**src/rtl/id_ex_stage_pkg.sv**
```systemverilog
// ---------------------------------------------------------------------------
// cpu_pkg: definitions shared between the ID/EX stage, its hazard unit
// and anything else that needs to read the control bundle.
//
// Control bundle layout (CW_DEF = 8 bits):
//   [7] reg_write  [6] mem_read  [5] mem_write  [4] alu_src  [3:0] alu_op
// A bubble carries BUBBLE_CTRL, so a bubble can never write a register
// or touch memory.
// ---------------------------------------------------------------------------
package cpu_pkg;

    localparam int DW_DEF = 32;
    localparam int AW_DEF = 5;
    localparam int CW_DEF = 8;

    localparam int CTRL_REGW      = 7;
    localparam int CTRL_MEMR      = 6;
    localparam int CTRL_MEMW      = 5;
    localparam int CTRL_ALUSRC    = 4;
    localparam int CTRL_ALUOP_MSB = 3;
    localparam int CTRL_ALUOP_LSB = 0;

    localparam logic [CW_DEF-1:0] BUBBLE_CTRL = '0;

endpackage : cpu_pkg

```
**src/rtl/id_ex_stage_hazard.sv**
```systemverilog
// ---------------------------------------------------------------------------
// idex_hazard: combinational load-use hazard detection for the ID/EX stage.
//
// Ports:
//   rst          in   reset; forces stall low while asserted
//   flush        in   branch/jump taken; a flush overrides the stall
//   id_valid     in   ID holds a real instruction
//   id_rs/id_rt  in   ID source indices
//   ex_valid     in   EX holds a real instruction
//   ex_mem_read  in   EX instruction is a load
//   ex_rd        in   EX destination index
//   haz          out  raw load-use hazard
//   stall        out  stall request to PC and IF/ID
// ---------------------------------------------------------------------------
module idex_hazard #(
    parameter int AW = 5
) (
    input  logic          rst,
    input  logic          flush,
    input  logic          id_valid,
    input  logic [AW-1:0] id_rs,
    input  logic [AW-1:0] id_rt,
    input  logic          ex_valid,
    input  logic          ex_mem_read,
    input  logic [AW-1:0] ex_rd,
    output logic          haz,
    output logic          stall
);

    // A load to register 0 produces nothing anybody can depend on.
    assign haz = id_valid && ex_valid && ex_mem_read && (ex_rd != '0) &&
                 ((ex_rd == id_rs) || (ex_rd == id_rt));

    // The flushed ID instruction is discarded, so holding it would be wasted.
    assign stall = haz && !flush && !rst;

endmodule : idex_hazard

```
**src/rtl/id_ex_stage.sv**
```systemverilog
// ---------------------------------------------------------------------------
// id_ex_stage: ID/EX pipeline register with load-use hazard detection,
// branch/jump flush and write-back bypass.
//
// Flow control: id_valid qualifies every id_* field in a cycle. stall_o is
// the only back-pressure: while it is high the upstream stages must hold
// PC and IF/ID and present the same instruction again next cycle; this
// stage inserts a bubble instead of loading it. ex_valid qualifies ex_*.
//
// Ports:
//   clk, rst                        clock, synchronous active-high reset
//   id_valid, id_rd1, id_rd2        ID instruction valid, RF read data
//   id_rs, id_rt, id_rd             register indices
//   id_imm, id_pc, id_ctrl          immediate, PC+4, control bundle
//   flush                           discard the ID instruction
//   wb_we, wb_addr, wb_data         write-back port (bypassed into operands)
//   stall_o                         combinational stall request
//   ex_valid, ex_op1, ex_op2        registered valid and operands
//   ex_rs, ex_rt, ex_rd             registered indices
//   ex_imm, ex_pc, ex_ctrl          registered immediate, PC, control
//   stall_cnt, flush_cnt            saturating event counters, present
//                                   only when IDEX_PERF_CNT_EN is defined
// ---------------------------------------------------------------------------
module id_ex_stage
    import cpu_pkg::*;
#(
    parameter int DW = DW_DEF,
    parameter int AW = AW_DEF,
    parameter int CW = CW_DEF
) (
    input  logic          clk,
    input  logic          rst,
    input  logic          id_valid,
    input  logic [DW-1:0] id_rd1,
    input  logic [DW-1:0] id_rd2,
    input  logic [AW-1:0] id_rs,
    input  logic [AW-1:0] id_rt,
    input  logic [AW-1:0] id_rd,
    input  logic [DW-1:0] id_imm,
    input  logic [DW-1:0] id_pc,
    input  logic [CW-1:0] id_ctrl,
    input  logic          flush,
    input  logic          wb_we,
    input  logic [AW-1:0] wb_addr,
    input  logic [DW-1:0] wb_data,
    output logic          stall_o,
    output logic          ex_valid,
    output logic [DW-1:0] ex_op1,
    output logic [DW-1:0] ex_op2,
    output logic [AW-1:0] ex_rs,
    output logic [AW-1:0] ex_rt,
    output logic [AW-1:0] ex_rd,
    output logic [DW-1:0] ex_imm,
    output logic [DW-1:0] ex_pc,
    output logic [CW-1:0] ex_ctrl
`ifdef IDEX_PERF_CNT_EN
    ,
    output logic [31:0]   stall_cnt,
    output logic [31:0]   flush_cnt
`endif
);

    localparam logic [CW-1:0] BUBBLE = CW'(BUBBLE_CTRL);

    logic haz;
    logic byp1;
    logic byp2;

    idex_hazard #(
        .AW(AW)
    ) u_hazard (
        .rst        (rst),
        .flush      (flush),
        .id_valid   (id_valid),
        .id_rs      (id_rs),
        .id_rt      (id_rt),
        .ex_valid   (ex_valid),
        .ex_mem_read(ex_ctrl[CTRL_MEMR]),
        .ex_rd      (ex_rd),
        .haz        (haz),
        .stall      (stall_o)
    );

    // The RF is written at the same edge it is read here, so its read data
    // is stale for the register being written; take the write data instead.
    assign byp1 = wb_we && (wb_addr != '0) && (wb_addr == id_rs);
    assign byp2 = wb_we && (wb_addr != '0) && (wb_addr == id_rt);

    always_ff @(posedge clk) begin
        if (rst) begin
            ex_valid <= 1'b0;
            ex_op1   <= '0;
            ex_op2   <= '0;
            ex_rs    <= '0;
            ex_rt    <= '0;
            ex_rd    <= '0;
            ex_imm   <= '0;
            ex_pc    <= '0;
            ex_ctrl  <= BUBBLE;
        end else if (flush || haz) begin
            // Bubble: only valid and control are cleared; the data registers
            // are don't-care while ex_valid is low and simply hold.
            ex_valid <= 1'b0;
            ex_ctrl  <= BUBBLE;
        end else begin
            ex_valid <= id_valid;
            ex_op1   <= byp1 ? wb_data : id_rd1;
            ex_op2   <= byp2 ? wb_data : id_rd2;
            ex_rs    <= id_rs;
            ex_rt    <= id_rt;
            ex_rd    <= id_rd;
            ex_imm   <= id_imm;
            ex_pc    <= id_pc;
            ex_ctrl  <= id_valid ? id_ctrl : BUBBLE;
        end
    end

`ifdef IDEX_PERF_CNT_EN
    always_ff @(posedge clk) begin
        if (rst) begin
            stall_cnt <= '0;
            flush_cnt <= '0;
        end else begin
            if (stall_o && (stall_cnt != '1)) begin
                stall_cnt <= stall_cnt + 32'd1;
            end
            if (flush && (flush_cnt != '1)) begin
                flush_cnt <= flush_cnt + 32'd1;
            end
        end
    end
`endif

endmodule : id_ex_stage

```
**config.mk**
```make
export PLATFORM = ihp-sg13g2
export DESIGN_NAME = id_ex_stage
export DESIGN_NICKNAME = d
export VERILOG_FILES = /design/src/rtl/id_ex_stage_pkg.sv /design/src/rtl/id_ex_stage_hazard.sv /design/src/rtl/id_ex_stage.sv
export SDC_FILE = /design/constraint.sdc
export NUM_CORES = 1
export LEC_CHECK = 0
export BUFFER_PORTS_ARGS = -buffer_cell sg13g2_buf_2
export CAP_MARGIN = 0
export CORE_UTILIZATION = 56
export CTS_CLUSTER_SIZE = 6
export DETAILED_ROUTE_END_ITERATION = 8
export GPL_ROUTABILITY_DRIVEN = 0
export PLACE_DENSITY_LB_ADDON = 0.15
export SETUP_SLACK_MARGIN = 0.05
export SYNTH_ARGS = -nofsm -noshare
export SYNTH_HDL_FRONTEND = slang
export SYNTH_SLANG_ARGS = --single-unit
```
**constraint.sdc**
```tcl
create_clock -name clk -period 3.7 [get_ports clk]
set_input_delay 0 -clock clk [delete_from_list [all_inputs] [get_ports clk]]
set_output_delay 0 -clock clk [all_outputs]
set_load 0.03 [all_outputs]
```
* Word-level counts from Yosys, hierarchy flattened *
Cells that the tools add are included.

storage, ports and cells
  flip-flop bits (word level) = 152
  input port bits = 193
  output and inout bits = 153

cells by class
  equality and inequality tests = 4
  multiplexer cells = 2
  bitwise logic cells = 1
  reductions and logical operators = 17

operators with widths
  kind                 number
  2-to-1 mux 32 bit    2
  equality test 5 bit  4
  nonzero test 5 bit   2
  logical AND 1 bit    9
  OR reduction 3 bit   1
  zero test 1 bit      2
  logical OR 1 bit     2
  OR reduction 2 bit   1
  NOT 1 bit            1

* Longest topological paths before layout *
Gate-level depths: netlist of the first run.

  depth after elaboration = 6
  mapped depth = 8
  depth with buffers taken out = 5

* Hierarchy *
Synthesis of the first run repeated with hierarchy kept, for this count alone.

second synthesis, totals
  cell total of the unflattened synthesis = 787
  area total of the unflattened synthesis = 13466.4 µm²

modules (own cells, without submodules)
  module       times used  cells an instance  area an instance (µm²)  sequential area each (µm²)
  id_ex_stage  1           764                13197.9                 7446.3
  idex_hazard  1           23                 268.5                   0.0

* Least setup slack after synthesis of the first run *
OpenSTA, ideal clock, no wires.

  path type = register -> register
  start = register ex_rd[4]
  end = register ex_op1[0]
  setup time = 0.122 ns
  data arrival time = 1.202 ns
  required time = 3.578 ns
  slack = 2.376 ns
  stages on the path, launching flop included = 9
  clock period less this slack = 1.324 ns
  cell sequence = dfrbpq_1 > xor2_1 > nor3_2 > a22oi_1 > o21ai_1 > buf_8 > buf_16 > buf_16 > mux2_1

between the ends
  word-level cells in the longest chain between the ends = 4
  elaborated cells on any way between the ends = 7
  those cells by class = eq/ne (2); reduce/logical (5)

RTL lines
  what                                                       RTL line                                            RTL
  start, declared                                            id_ex_stage.sv:52                                   output logic [AW-1:0] ex_rd,
  start signal, assigned                                     id_ex_stage.sv:111                                  ex_rd <= id_rd;
  equality test 5 bit or nonzero test 5 bit (tied branches)  id_ex_stage_hazard.sv:32, id_ex_stage_hazard.sv:31
  logical OR 1 bit or logical AND 1 bit (tied branches)      id_ex_stage_hazard.sv:32, id_ex_stage_hazard.sv:31
  logical AND 1 bit *                                        id_ex_stage_hazard.sv:31                            assign haz = id_valid && ex_valid && ex_mem_read && (ex_rd != '0) &&
  logical OR 1 bit *                                         id_ex_stage.sv:100                                  end else if (flush || haz) begin
  end signal, assigned                                       id_ex_stage.sv:107                                  ex_op1 <= byp1 ? wb_data : id_rd1;
  end, declared                                              id_ex_stage.sv:48                                   output logic [DW-1:0] ex_op1,

Mark *: on every way between the ends. The rest lies on a longest branch, timed or not.
A chain may end at the register's enable or synchronous reset.

* Final worst setup path of the first run *
  start = input port id_rt[0]
  end = register ex_op2[15]

between the ends
  word-level cells in the longest chain between the ends = 4
  elaborated cells on any way between the ends = 7
  those cells by class = eq/ne (2); mux (1); reduce/logical (4)

RTL lines
  what                  RTL line                  RTL
  start, declared       id_ex_stage.sv:37         input logic [AW-1:0] id_rt,
  equality test 5 bit   id_ex_stage_hazard.sv:32  ((ex_rd == id_rs) || (ex_rd == id_rt));
  logical OR 1 bit      id_ex_stage_hazard.sv:32
  logical AND 1 bit     id_ex_stage_hazard.sv:31
  logical OR 1 bit      id_ex_stage.sv:100
  end signal, assigned  id_ex_stage.sv:108        ex_op2 <= byp2 ? wb_data : id_rd2;
  end, declared         id_ex_stage.sv:49         output logic [DW-1:0] ex_op2,

Several ways; a longest one is shown, not always the timed one.

==> out/results.txt, run 1 <==
via count -> 9,404
minimum clock period -> 2.30 ns
Setup Skew -> 0.00814 ns
Root Driver -> buf_8
worst-margin pin slew -> 0.509 ns
Antenna Violating Nets Remaining -> 0
hold_buf cts -> 178
worst slack, placed -> 1.74 ns
fin crit share -> 0.621
htree depth -> 5
crit end category -> flip-flop
number of global-route vias before repair -> 9,412
CTS max path bufs -> 3
Cell variety after synth -> 29
largest net degree at the start of global routing -> 17
Final Max Tran Viols -> 0
critical path class -> in -> reg
crit path launch type -> input pin
IR drop worst, VDD -> 2.92 mV
post-synthesis sequential area ratio -> 0.462
clk sinks -> 152
Die W -> 205 um
PnR worst setup slack -> 1.40 ns
RSZ-0062 raised after global routing -> false
pins over their fanout limit -> 1
crit-path max FO -> 8
final setup vio count -> 0
final hold violations -> 0
NetSw -> 0.992 mW
Power per Cell Area -> 204 nW/um^2
cts repair resizes -> 0
Synth Cell Area -> 16,100 um^2
Total GRT Usage -> 0.156
post-CTS setup buffer count -> 0
commonest non-fill, non-tap cell in the layout -> buf_2
Starting DRT DRC Count -> 786
Metal2 WL -> 26.1 mm
Mapped Cells -> 912
total power -> 4.99 mW
drt first pass iters -> 5
initial antenna violation count -> 0
violated checks -> fanout limit
Die Y-Extent -> 205 um
slew margin rel. -> 0.797
Post-DP HPWL -> 32.2 mm
Crit path arrival time -> 2.55 ns
clock transition at the registers of the reported paths -> 0.03 ns
Vias per Instance -> 5.63
Most used DFF post-synth -> dfrbpq_1
GR Overflow Total -> 0
Int Pwr -> 4.00 mW
starting density of the core -> 0.573
P_leak -> 488 nW
CTS tree -> done
part of the power in the clock network -> 0.379
Core Rows -> 44
Comb power frac -> 0.144
Layout area overhead -> 51.9%
n_diodes -> 0
Tap Cells -> 0
WL Metal3 -> 20.7 mm
Peak Freq -> 435 MHz
Worst Path Required -> 3.95 ns
WL Metal4 -> 3.18 mm
drt total wl -> 50.0 mm
Port Buffers -> 345
Max Cap Viol -> 0
Sum Neg Setup Slack -> 0 ns
Flop pwr share -> 0.476
die footprint -> 41,900 um^2
syn avg cell area -> 17.7 um^2
sw frac -> 0.199
Core ar. -> 28,100 um^2
CTS Buf Count -> 49
first-pass GRT wire length -> 73.1 mm
status -> finished, violations left
hold crit path type -> in -> reg
Synth Warn # -> 1
flops & latches, synth -> 152
layout cell share with drive strength beyond 1 -> 0.239
drt wl/cell -> 29.9 um
worst-skew pair later-pin latency -> 0.37 ns
DR DRC count -> 0
DP Area -> 20,000 um^2
# IOs -> 346
most frequent cells in the layout -> buf_2, nor2b_1, dlygate4sd3_1, dfrbpq_1, tiehi
Net count, final -> 1,858
Final Instance Area -> 24,500 um^2
## logic make-up after synthesis
logic type	count (synthesis)	share of synthesized area
and+or+nand+nor	311	0.176
buffers and inverters	154	0.0937
DFF	152	0.462
muxes	143	0.161
AOI/OAI and AO/OA	133	0.0901
xor gates and xnor gates	18	0.0162
other	1	0.000451
## routing by layer
| metal | GRT usage | vias up | part of all wire |
|---|---|---|---|
| Metal5 | 0 | - | 0.00028 |
| Metal4 | 0.0117 | 6 | 0.064 |
| Metal3 | 0.226 | 489 | 0.41 |
| Metal2 | 0.409 | 4432 | 0.52 |
| Metal1 | - | 4477 | - |
## Yosys cell counts, types with 3 or more instances
master,number,area share
mux2_1,140,0.16
a21oi_1,64,0.036
nand3_1,64,0.036
nor2_1,10,0.0045
buf_4,8,0.0072
buf_1,34,0.015
a21o_1,64,0.050
dfrbpq_1,152,0.46
buf_2,20,0.011
xor2_1,12,0.011
buf_16,8,0.023
xnor2_1,6,0.0054
nor2b_1,222,0.13
inv_1,76,0.026
mux2_2,3,0.0037
buf_8,8,0.012
## cell type report
| class | count | area [um^2] |
|---|---|---|
| tie | 152 | 1100 |
| clock buffer | 49 | 1500 |
| timing repair buffer | 629 | 6810 |
| multi-input combinational | 605 | 7150 |
| clock inverter | 8 | 43.5 |
| fill | 831 | 3640 |
| inverter | 76 | 414 |
| sequential | 152 | 7450 |
## per-stage QoR
stage	cells	util	hold WS, ns
6_report	1671	0.870	0.0258
2_1_floorplan	1063	-	0.0815
3_3_place_gp	1436	0.712	0.147
4_1_cts	1671	0.870	0.0000287
5_1_grt	1671	0.870	0.0155
3_5_place_dp	1436	0.712	0.151
## power by group through the flow
stage	logic [mW]	registers (mW)	clock network [mW]
5_1_grt	0.761	2.38	1.97
3_5_place_dp	0.566	2.39	0
2_1_floorplan	0.300	2.47	0
3_3_place_gp	0.560	2.39	0
6_report	0.720	2.38	1.89
4_1_cts	0.689	2.37	1.88
## critical path, stage by stage
cell           delay, ns
dlygate4sd3_1       0.36
buf_2               0.11
or2_1               0.13
a221oi_1            0.44
buf_1               0.24
buf_1               0.17
buf_1               0.18
buf_1               0.19
a21o_1              0.15
a21oi_1             0.07
dlygate4sd3_1       0.39
mux2_1              0.11
## state kept, by name, summed over array words and instances, names as in the netlist
signal / cells
ex_ctrl: 8
ex_imm: 32
ex_op1: 32
ex_op2: 32
ex_pc: 32
ex_rd: 5
ex_rs: 5
ex_rt: 5
ex_valid: 1
## worst paths after layout
path	start	to	slack (ns)	cells after the start
worst max-delay path	id_rt[0]	ex_op2[15]$_SDFFE_PP0N_	1.40	12
worst min-delay path	id_rd1[10]	ex_op1[10]$_SDFFE_PP0N_	0.03	5
worst max register to register	ex_rd[1]$_SDFFE_PP0N_	ex_pc[16]$_SDFFE_PP0N_	1.69	8
worst min register to register	ex_op1[21]$_SDFFE_PP0N_	ex_op1[21]$_SDFFE_PP0N_	0.38	2
No activity file was read; power rests on OpenSTA's default activity.
==> run 2: changes to the inputs <==
CORE_UTILIZATION = 47   (was 56)
clock period = 1.92 ns   (was 3.7 ns; I/O delays follow)
==> run 2 against run 1 <==
The flow still finishes with violations (fanout limit); hold slack worse by 0.0087 ns; combinational power is 90% higher; first-iteration DRC count is 51% lower; clock power is 90% higher; sequential power is 92% higher; non-clock buffer count is 19 higher; sequential share of layout area is 0.29 points lower.
==> out/results.txt, run 2 (synthesis gave the netlist of run 1 again) <==
Layout area overhead -> 53.3%
Core Rows -> 48 (+9.1%)
drt wl/cell -> 25.8 um (-14%)
clock transition at the registers of the reported paths -> 0.03 ns (about the same)
FF-to-FF path depth -> 8 (unchanged)
Metal2 WL -> 23.6 mm (-9.4%)
Die Y-Extent -> 220 um (+7.6%)
CTS max path bufs -> 3 (unchanged)
total power -> 9.53 mW (+91%)
register area -> 7450 um^2 (unchanged)
hold depth -> 5 (unchanged)
Net count, final -> 1,877 (+1.0%)
drt first pass iters -> 4 (-1)
Crit-path slowest cell -> dlygate4sd3_1
minimum clock period -> 1.78 ns
RSZ-0062 raised after global routing -> false
status -> finished, violations left
WL Metal4 -> 1.28 mm (-60%)
worst path bufs/invs -> 6 (-1)
cts repair resizes -> 0 (unchanged)
DR DRC count -> 0 (unchanged)
drt total wl -> 43.7 mm (-13%)
critical path class -> in -> reg
CTS tree -> done
Worst path depth -> 11 (-1)
Critical Path, Cell by Cell -> dlygate4sd3_1 > buf_2 > or2_1 > a221oi_1 > buf_2 > buf_1 > buf_1 > a21o_1 > a21oi_1 > dlygate4sd3_1 > mux2_1
via count -> 8,557 (-9.0%)
Peak Freq -> 563 MHz
hold crit path type -> in -> reg
Crit path arrival time -> 2.04 ns (-0.51 ns)
cell family with most CP delay -> buffers and inverters
most frequent cells in the layout -> buf_2, nor2b_1, dlygate4sd3_1, dfrbpq_1, tiehi
Root Driver -> buf_8
uppermost layer routed -> Metal5
Setup Skew -> 0.0146 ns (+0.00646 ns)
Final Max Tran Viols -> 0 (unchanged)
violated checks -> fanout limit
commonest non-fill, non-tap cell in the layout -> buf_2
layout cell share with drive strength beyond 1 -> 0.249 (+0.00973)
Worst Path Required -> 2.18 ns (-1.77 ns)
initial antenna violation count -> 0 (unchanged)
slew margin rel. -> 0.910 (+0.113)
worst slack, placed -> 0.408 ns (-1.33 ns)
IR drop worst, VDD -> 5.95 mV (+100%)
CTS Buf Count -> 49 (unchanged)
Total GRT Usage -> 0.118 (-0.0384)
Post-DP HPWL -> 32.4 mm (+0.72%)
GR Overflow Total -> 0 (unchanged)
area occupied by multi-input gates -> 7150 um^2 (unchanged)
WL Metal3 -> 18.7 mm (-9.6%)
Sum Neg Setup Slack -> 0 ns (unchanged)
number of global-route vias before repair -> 9,047 (-3.9%)
Port Buffers -> 345 (unchanged)
die footprint -> 48,500 um^2 (+16%)
first-pass GRT wire length -> 65.0 mm (-11%)
PnR worst setup slack -> 0.142 ns (-1.26 ns)
Power per Cell Area -> 386 nW/um^2 (+89%)
fillers -> 1,475 (+77%)
Starting DRT DRC Count -> 386 (-51%)
Core ar. -> 33,500 um^2 (+19%)
crit path launch type -> input pin
final setup vio count -> 0 (unchanged)
starting density of the core -> 0.480 (-0.0928)
htree depth -> 5 (unchanged)
crit-path max FO -> 8 (unchanged)
largest net degree at the start of global routing -> 17 (unchanged)
worst-skew pair later-pin latency -> 0.38 ns (about the same)
Die W -> 220 um (+7.6%)
Max Cap Viol -> 0 (unchanged)
# IOs -> 346 (unchanged)
n_diodes -> 0 (unchanged)
Vias per Instance -> 5.06 (-10%)
worst-margin pin slew -> 0.226 ns (-0.282 ns)
Antenna Violating Nets Remaining -> 0 (unchanged)
P_leak -> 773 nW (+58%)
pins over their fanout limit -> 1 (unchanged)
final hold violations -> 0 (unchanged)
clk sinks -> 152 (unchanged)
crit end category -> flip-flop
fin crit share -> 0.926
Tap Cells -> 0 (unchanged)
max incr delay on CP -> 0.39 ns (-0.05 ns)
## run 2: cell count changes in the layout (fill, tap and decap cells not counted), sizes merged
cell	previous run	this run
buf	500	519
## run 2: worst register-to-register path, stage by stage (launching register included)
cell	delay [ns]
dfrbpq_1	0.22
xor2_1	0.14
nor3_2	0.12
a22oi_1	0.14
o21ai_1	0.14
buf_2	0.13
buf_4	0.13
buf_1	0.19
mux2_2	0.22
## run 2: layout make-up
class / instances / share of cell area
inverters: 76 / 0.0167
multi-input cells: 605 / 0.289
flip-flops and latches: 152 / 0.301
clock buffers: 49 / 0.0609
repair buffers: 648 / 0.285
clock inverters: 8 / 0.00176
tie cells: 152 / 0.0447
## run 2: final timing paths
| path | startpoint | to | slack [ns] |
|---|---|---|---|
| worst min register to register | ex_op1[5]$_SDFFE_PP0N_ | ex_op1[5]$_SDFFE_PP0N_ | 0.38 |
| worst max-delay path | id_rt[0] | ex_op2[23]$_SDFFE_PP0N_ | 0.14 |
| worst min-delay path | id_rd1[3] | ex_op1[3]$_SDFFE_PP0N_ | 0.02 |
| worst max register to register | ex_rd[4]$_SDFFE_PP0N_ | ex_op1[7]$_SDFFE_PP0N_ | 0.38 |
## run 2: where the power goes
part | internal [mW] | switching, mW
Combinational | 0.733 | 0.636
Clock | 2.48 | 1.10
Sequential | 4.51 | 0.0655
Total | 7.72 | 1.80
## run 2: metal layers
metal	GRT usage	vias up
Metal2	0.300	3831
Metal1	-	4524
Metal4	0.00190	6
Metal5	0	-
Metal3	0.181	196
## run 2: repair_timing
item / CTS / global route
setup buffers: 0 / 0
hold buffers: 176 / 2
endpoints found under the hold margin: 152 / 2
## run 2: metrics by stage
| step | cell area (um^2) | utilization | hold slack [ns] | std cells |
|---|---|---|---|---|
| 6_report | 24700 | 0.737 | 0.0171 | 1690 |
| 5_1_grt | 24700 | 0.737 | 0.0206 | 1690 |
| 4_1_cts | 24700 | 0.736 | 0.000344 | 1688 |
| 3_5_place_dp | 20200 | 0.604 | 0.150 | 1455 |
| 3_3_place_gp | 20200 | 0.604 | 0.147 | 1455 |
| 2_1_floorplan | 17200 | - | 0.0815 | 1063 |
==> run 3: changes to the inputs <==
CELL_PAD_IN_SITES_DETAIL_PLACEMENT = 1   (was unset)
CELL_PAD_IN_SITES_GLOBAL_PLACEMENT = 1   (was unset)
CORE_UTILIZATION = 37   (was 47)
==> run 3 against run 2 <==
The run still ends with fanout limit unresolved; hold slack got worse by 0.0023 ns; sequential power barely moved; clock power rose by 2%; combinational power barely moved; final cell count rose by 0.12%; fmax barely moved; routed wire length rose by 11%; largest power group unchanged; critical path type unchanged; critical path depth did not move; non-clock buffer count rose by 2.
==> out/results.txt, run 3 (synthesis gave the netlist of run 1 again) <==
via count -> 8,436 (-1.4%)
Crit-path slowest cell -> dlygate4sd3_1
Root Driver -> buf_8
pins over their fanout limit -> 1 (unchanged)
Die W -> 244 um (+11%)
final hold violations -> 0 (unchanged)
first-pass GRT wire length -> 71.2 mm (+9.6%)
final core occ -> 0.581 (-0.155)
Finished Layout Cells -> 1,692 (+0.12%)
DR DRC count -> 0 (unchanged)
Post-DP HPWL -> 35.8 mm (+11%)
Critical Path, Cell by Cell -> dlygate4sd3_1 > buf_2 > or2_1 > a221oi_1 > buf_2 > buf_1 > buf_1 > a21o_1 > a21oi_1 > dlygate4sd3_1 > mux2_1
starting density of the core -> 0.379 (-0.102)
layout cell share with drive strength beyond 1 -> 0.246 (-0.00266)
commonest non-fill, non-tap cell in the layout -> buf_2
die footprint -> 59,400 um^2 (+23%)
most frequent cells in the layout -> buf_2, nor2b_1, dlygate4sd3_1, dfrbpq_1, tiehi
Layout area overhead -> 53.5%
# IOs -> 346 (unchanged)
clk sinks -> 152 (unchanged)
Sum Neg Setup Slack -> 0 ns (unchanged)
worst-margin pin slew -> 0.318 ns (+0.0920 ns)
PnR worst setup slack -> 0.142 ns (-0.000550 ns)
fin crit share -> 0.926 (about the same)
hold crit path type -> in -> reg
Port Buffers -> 345 (unchanged)
Peak Freq -> 562 MHz (about the same)
Core Rows -> 54 (+13%)
final setup vio count -> 0 (unchanged)
htree depth -> 5 (unchanged)
worst-skew pair later-pin latency -> 0.37 ns (about the same)
crit-path max FO -> 8 (unchanged)
crit path launch type -> input pin
DP Area -> 20,300 um^2 (about the same)
initial antenna violation count -> 0 (unchanged)
RSZ-0062 raised after global routing -> false
Die Y-Extent -> 244 um (+11%)
CTS tree -> done
Worst Path Required -> 2.17 ns (about the same)
CTS max path bufs -> 3 (unchanged)
hold_ws -> 0.0148 ns (-0.00229 ns)
n_diodes -> 0 (unchanged)
Final Instance Area -> 24,700 um^2 (+0.12%)
Tap Cells -> 0 (unchanged)
max incr delay on CP -> 0.40 ns (about the same)
Crit path arrival time -> 2.03 ns (about the same)
drt total wl -> 48.6 mm (+11%)
number of global-route vias before repair -> 9,393 (+3.8%)
IR drop worst, VDD -> 7.67 mV (+29%)
Vias per Instance -> 4.99 (-1.5%)
Setup Skew -> 0.00632 ns (-0.00828 ns)
minimum clock period -> 1.78 ns (+0.000550 ns)
total power -> 9.61 mW (+0.83%)
status -> finished, violations left
Core ar. -> 42,500 um^2 (+27%)
worst path bufs/invs -> 6 (unchanged)
critical path class -> in -> reg
violated checks -> fanout limit
GR Overflow Total -> 0 (unchanged)
post-CTS setup buffer count -> 0 (unchanged)
Antenna Violating Nets Remaining -> 0 (unchanged)
dpl cells -> 1,456 (+0.069%)
cell family with most CP delay -> buffers and inverters
largest net degree at the start of global routing -> 17 (unchanged)
Starting DRT DRC Count -> 392 (+1.6%)
worst slack, placed -> 0.301 ns (-0.107 ns)
Net count, final -> 1,879 (+0.11%)
Power per Cell Area -> 388 nW/um^2 (+0.71%)
clock transition at the registers of the reported paths -> 0.03 ns (about the same)
crit end category -> flip-flop
Max Cap Viol -> 0 (unchanged)
drt first pass iters -> 4 (unchanged)
CTS Buf Count -> 49 (unchanged)
Total GRT Usage -> 0.106 (-0.0115)
slew margin rel. -> 0.873 (-0.0367)
P_leak -> 1150 nW (+49%)
drt wl/cell -> 28.7 um (+11%)
Final Max Tran Viols -> 0 (unchanged)
[run 3: worst paths after layout]
path	start	to	slack, ns	cells past startpoint
setup / recovery	id_rt[0]	ex_op2[23]$_SDFFE_PP0N_	0.14	11
hold / removal	id_rd1[5]	ex_op1[5]$_SDFFE_PP0N_	0.01	5
setup reg to reg	ex_rd[4]$_SDFFE_PP0N_	ex_pc[27]$_SDFFE_PP0N_	0.29	8
hold reg to reg	ex_op2[5]$_SDFFE_PP0N_	ex_op2[5]$_SDFFE_PP0N_	0.38	2
[run 3: timing repair]
action	CTS	global route
hold endpoints to repair	152	0
setup endpoints to repair	0	2
hold buffers	179	0
resized for setup	0	1
[run 3: area by class of cell]
type	instances	area (um^2)
fill	2804	17800
sequential	152	7450
multi-input combinational	605	7150
timing repair buffer	650	7070
clock buffer	49	1500
tie	152	1100
inverter	76	414
clock inverter	8	43.5
[run 3: worst reg2reg max path, stage by stage, from the launching register on]
cell and delay (ns):
dfrbpq_1 0.23, xor2_1 0.14, nor3_2 0.10, a22oi_1 0.12, o21ai_1 0.19, buf_2 0.20
buf_1 0.15, buf_2 0.18, mux2_1 0.19
[run 3: where the power goes]
group	internal, mW	switching [mW]
Sequential	4.51	0.0686
Combinational	0.734	0.651
Clock	2.48	1.16
[run 3: layer usage]
metal,GRT usage,vias up,routed length (um)
Metal3,0.165,94,20900
Metal1,-,4522,-
Metal5,0,-,0
Metal2,0.270,3820,26900
Metal4,0.000659,0,766
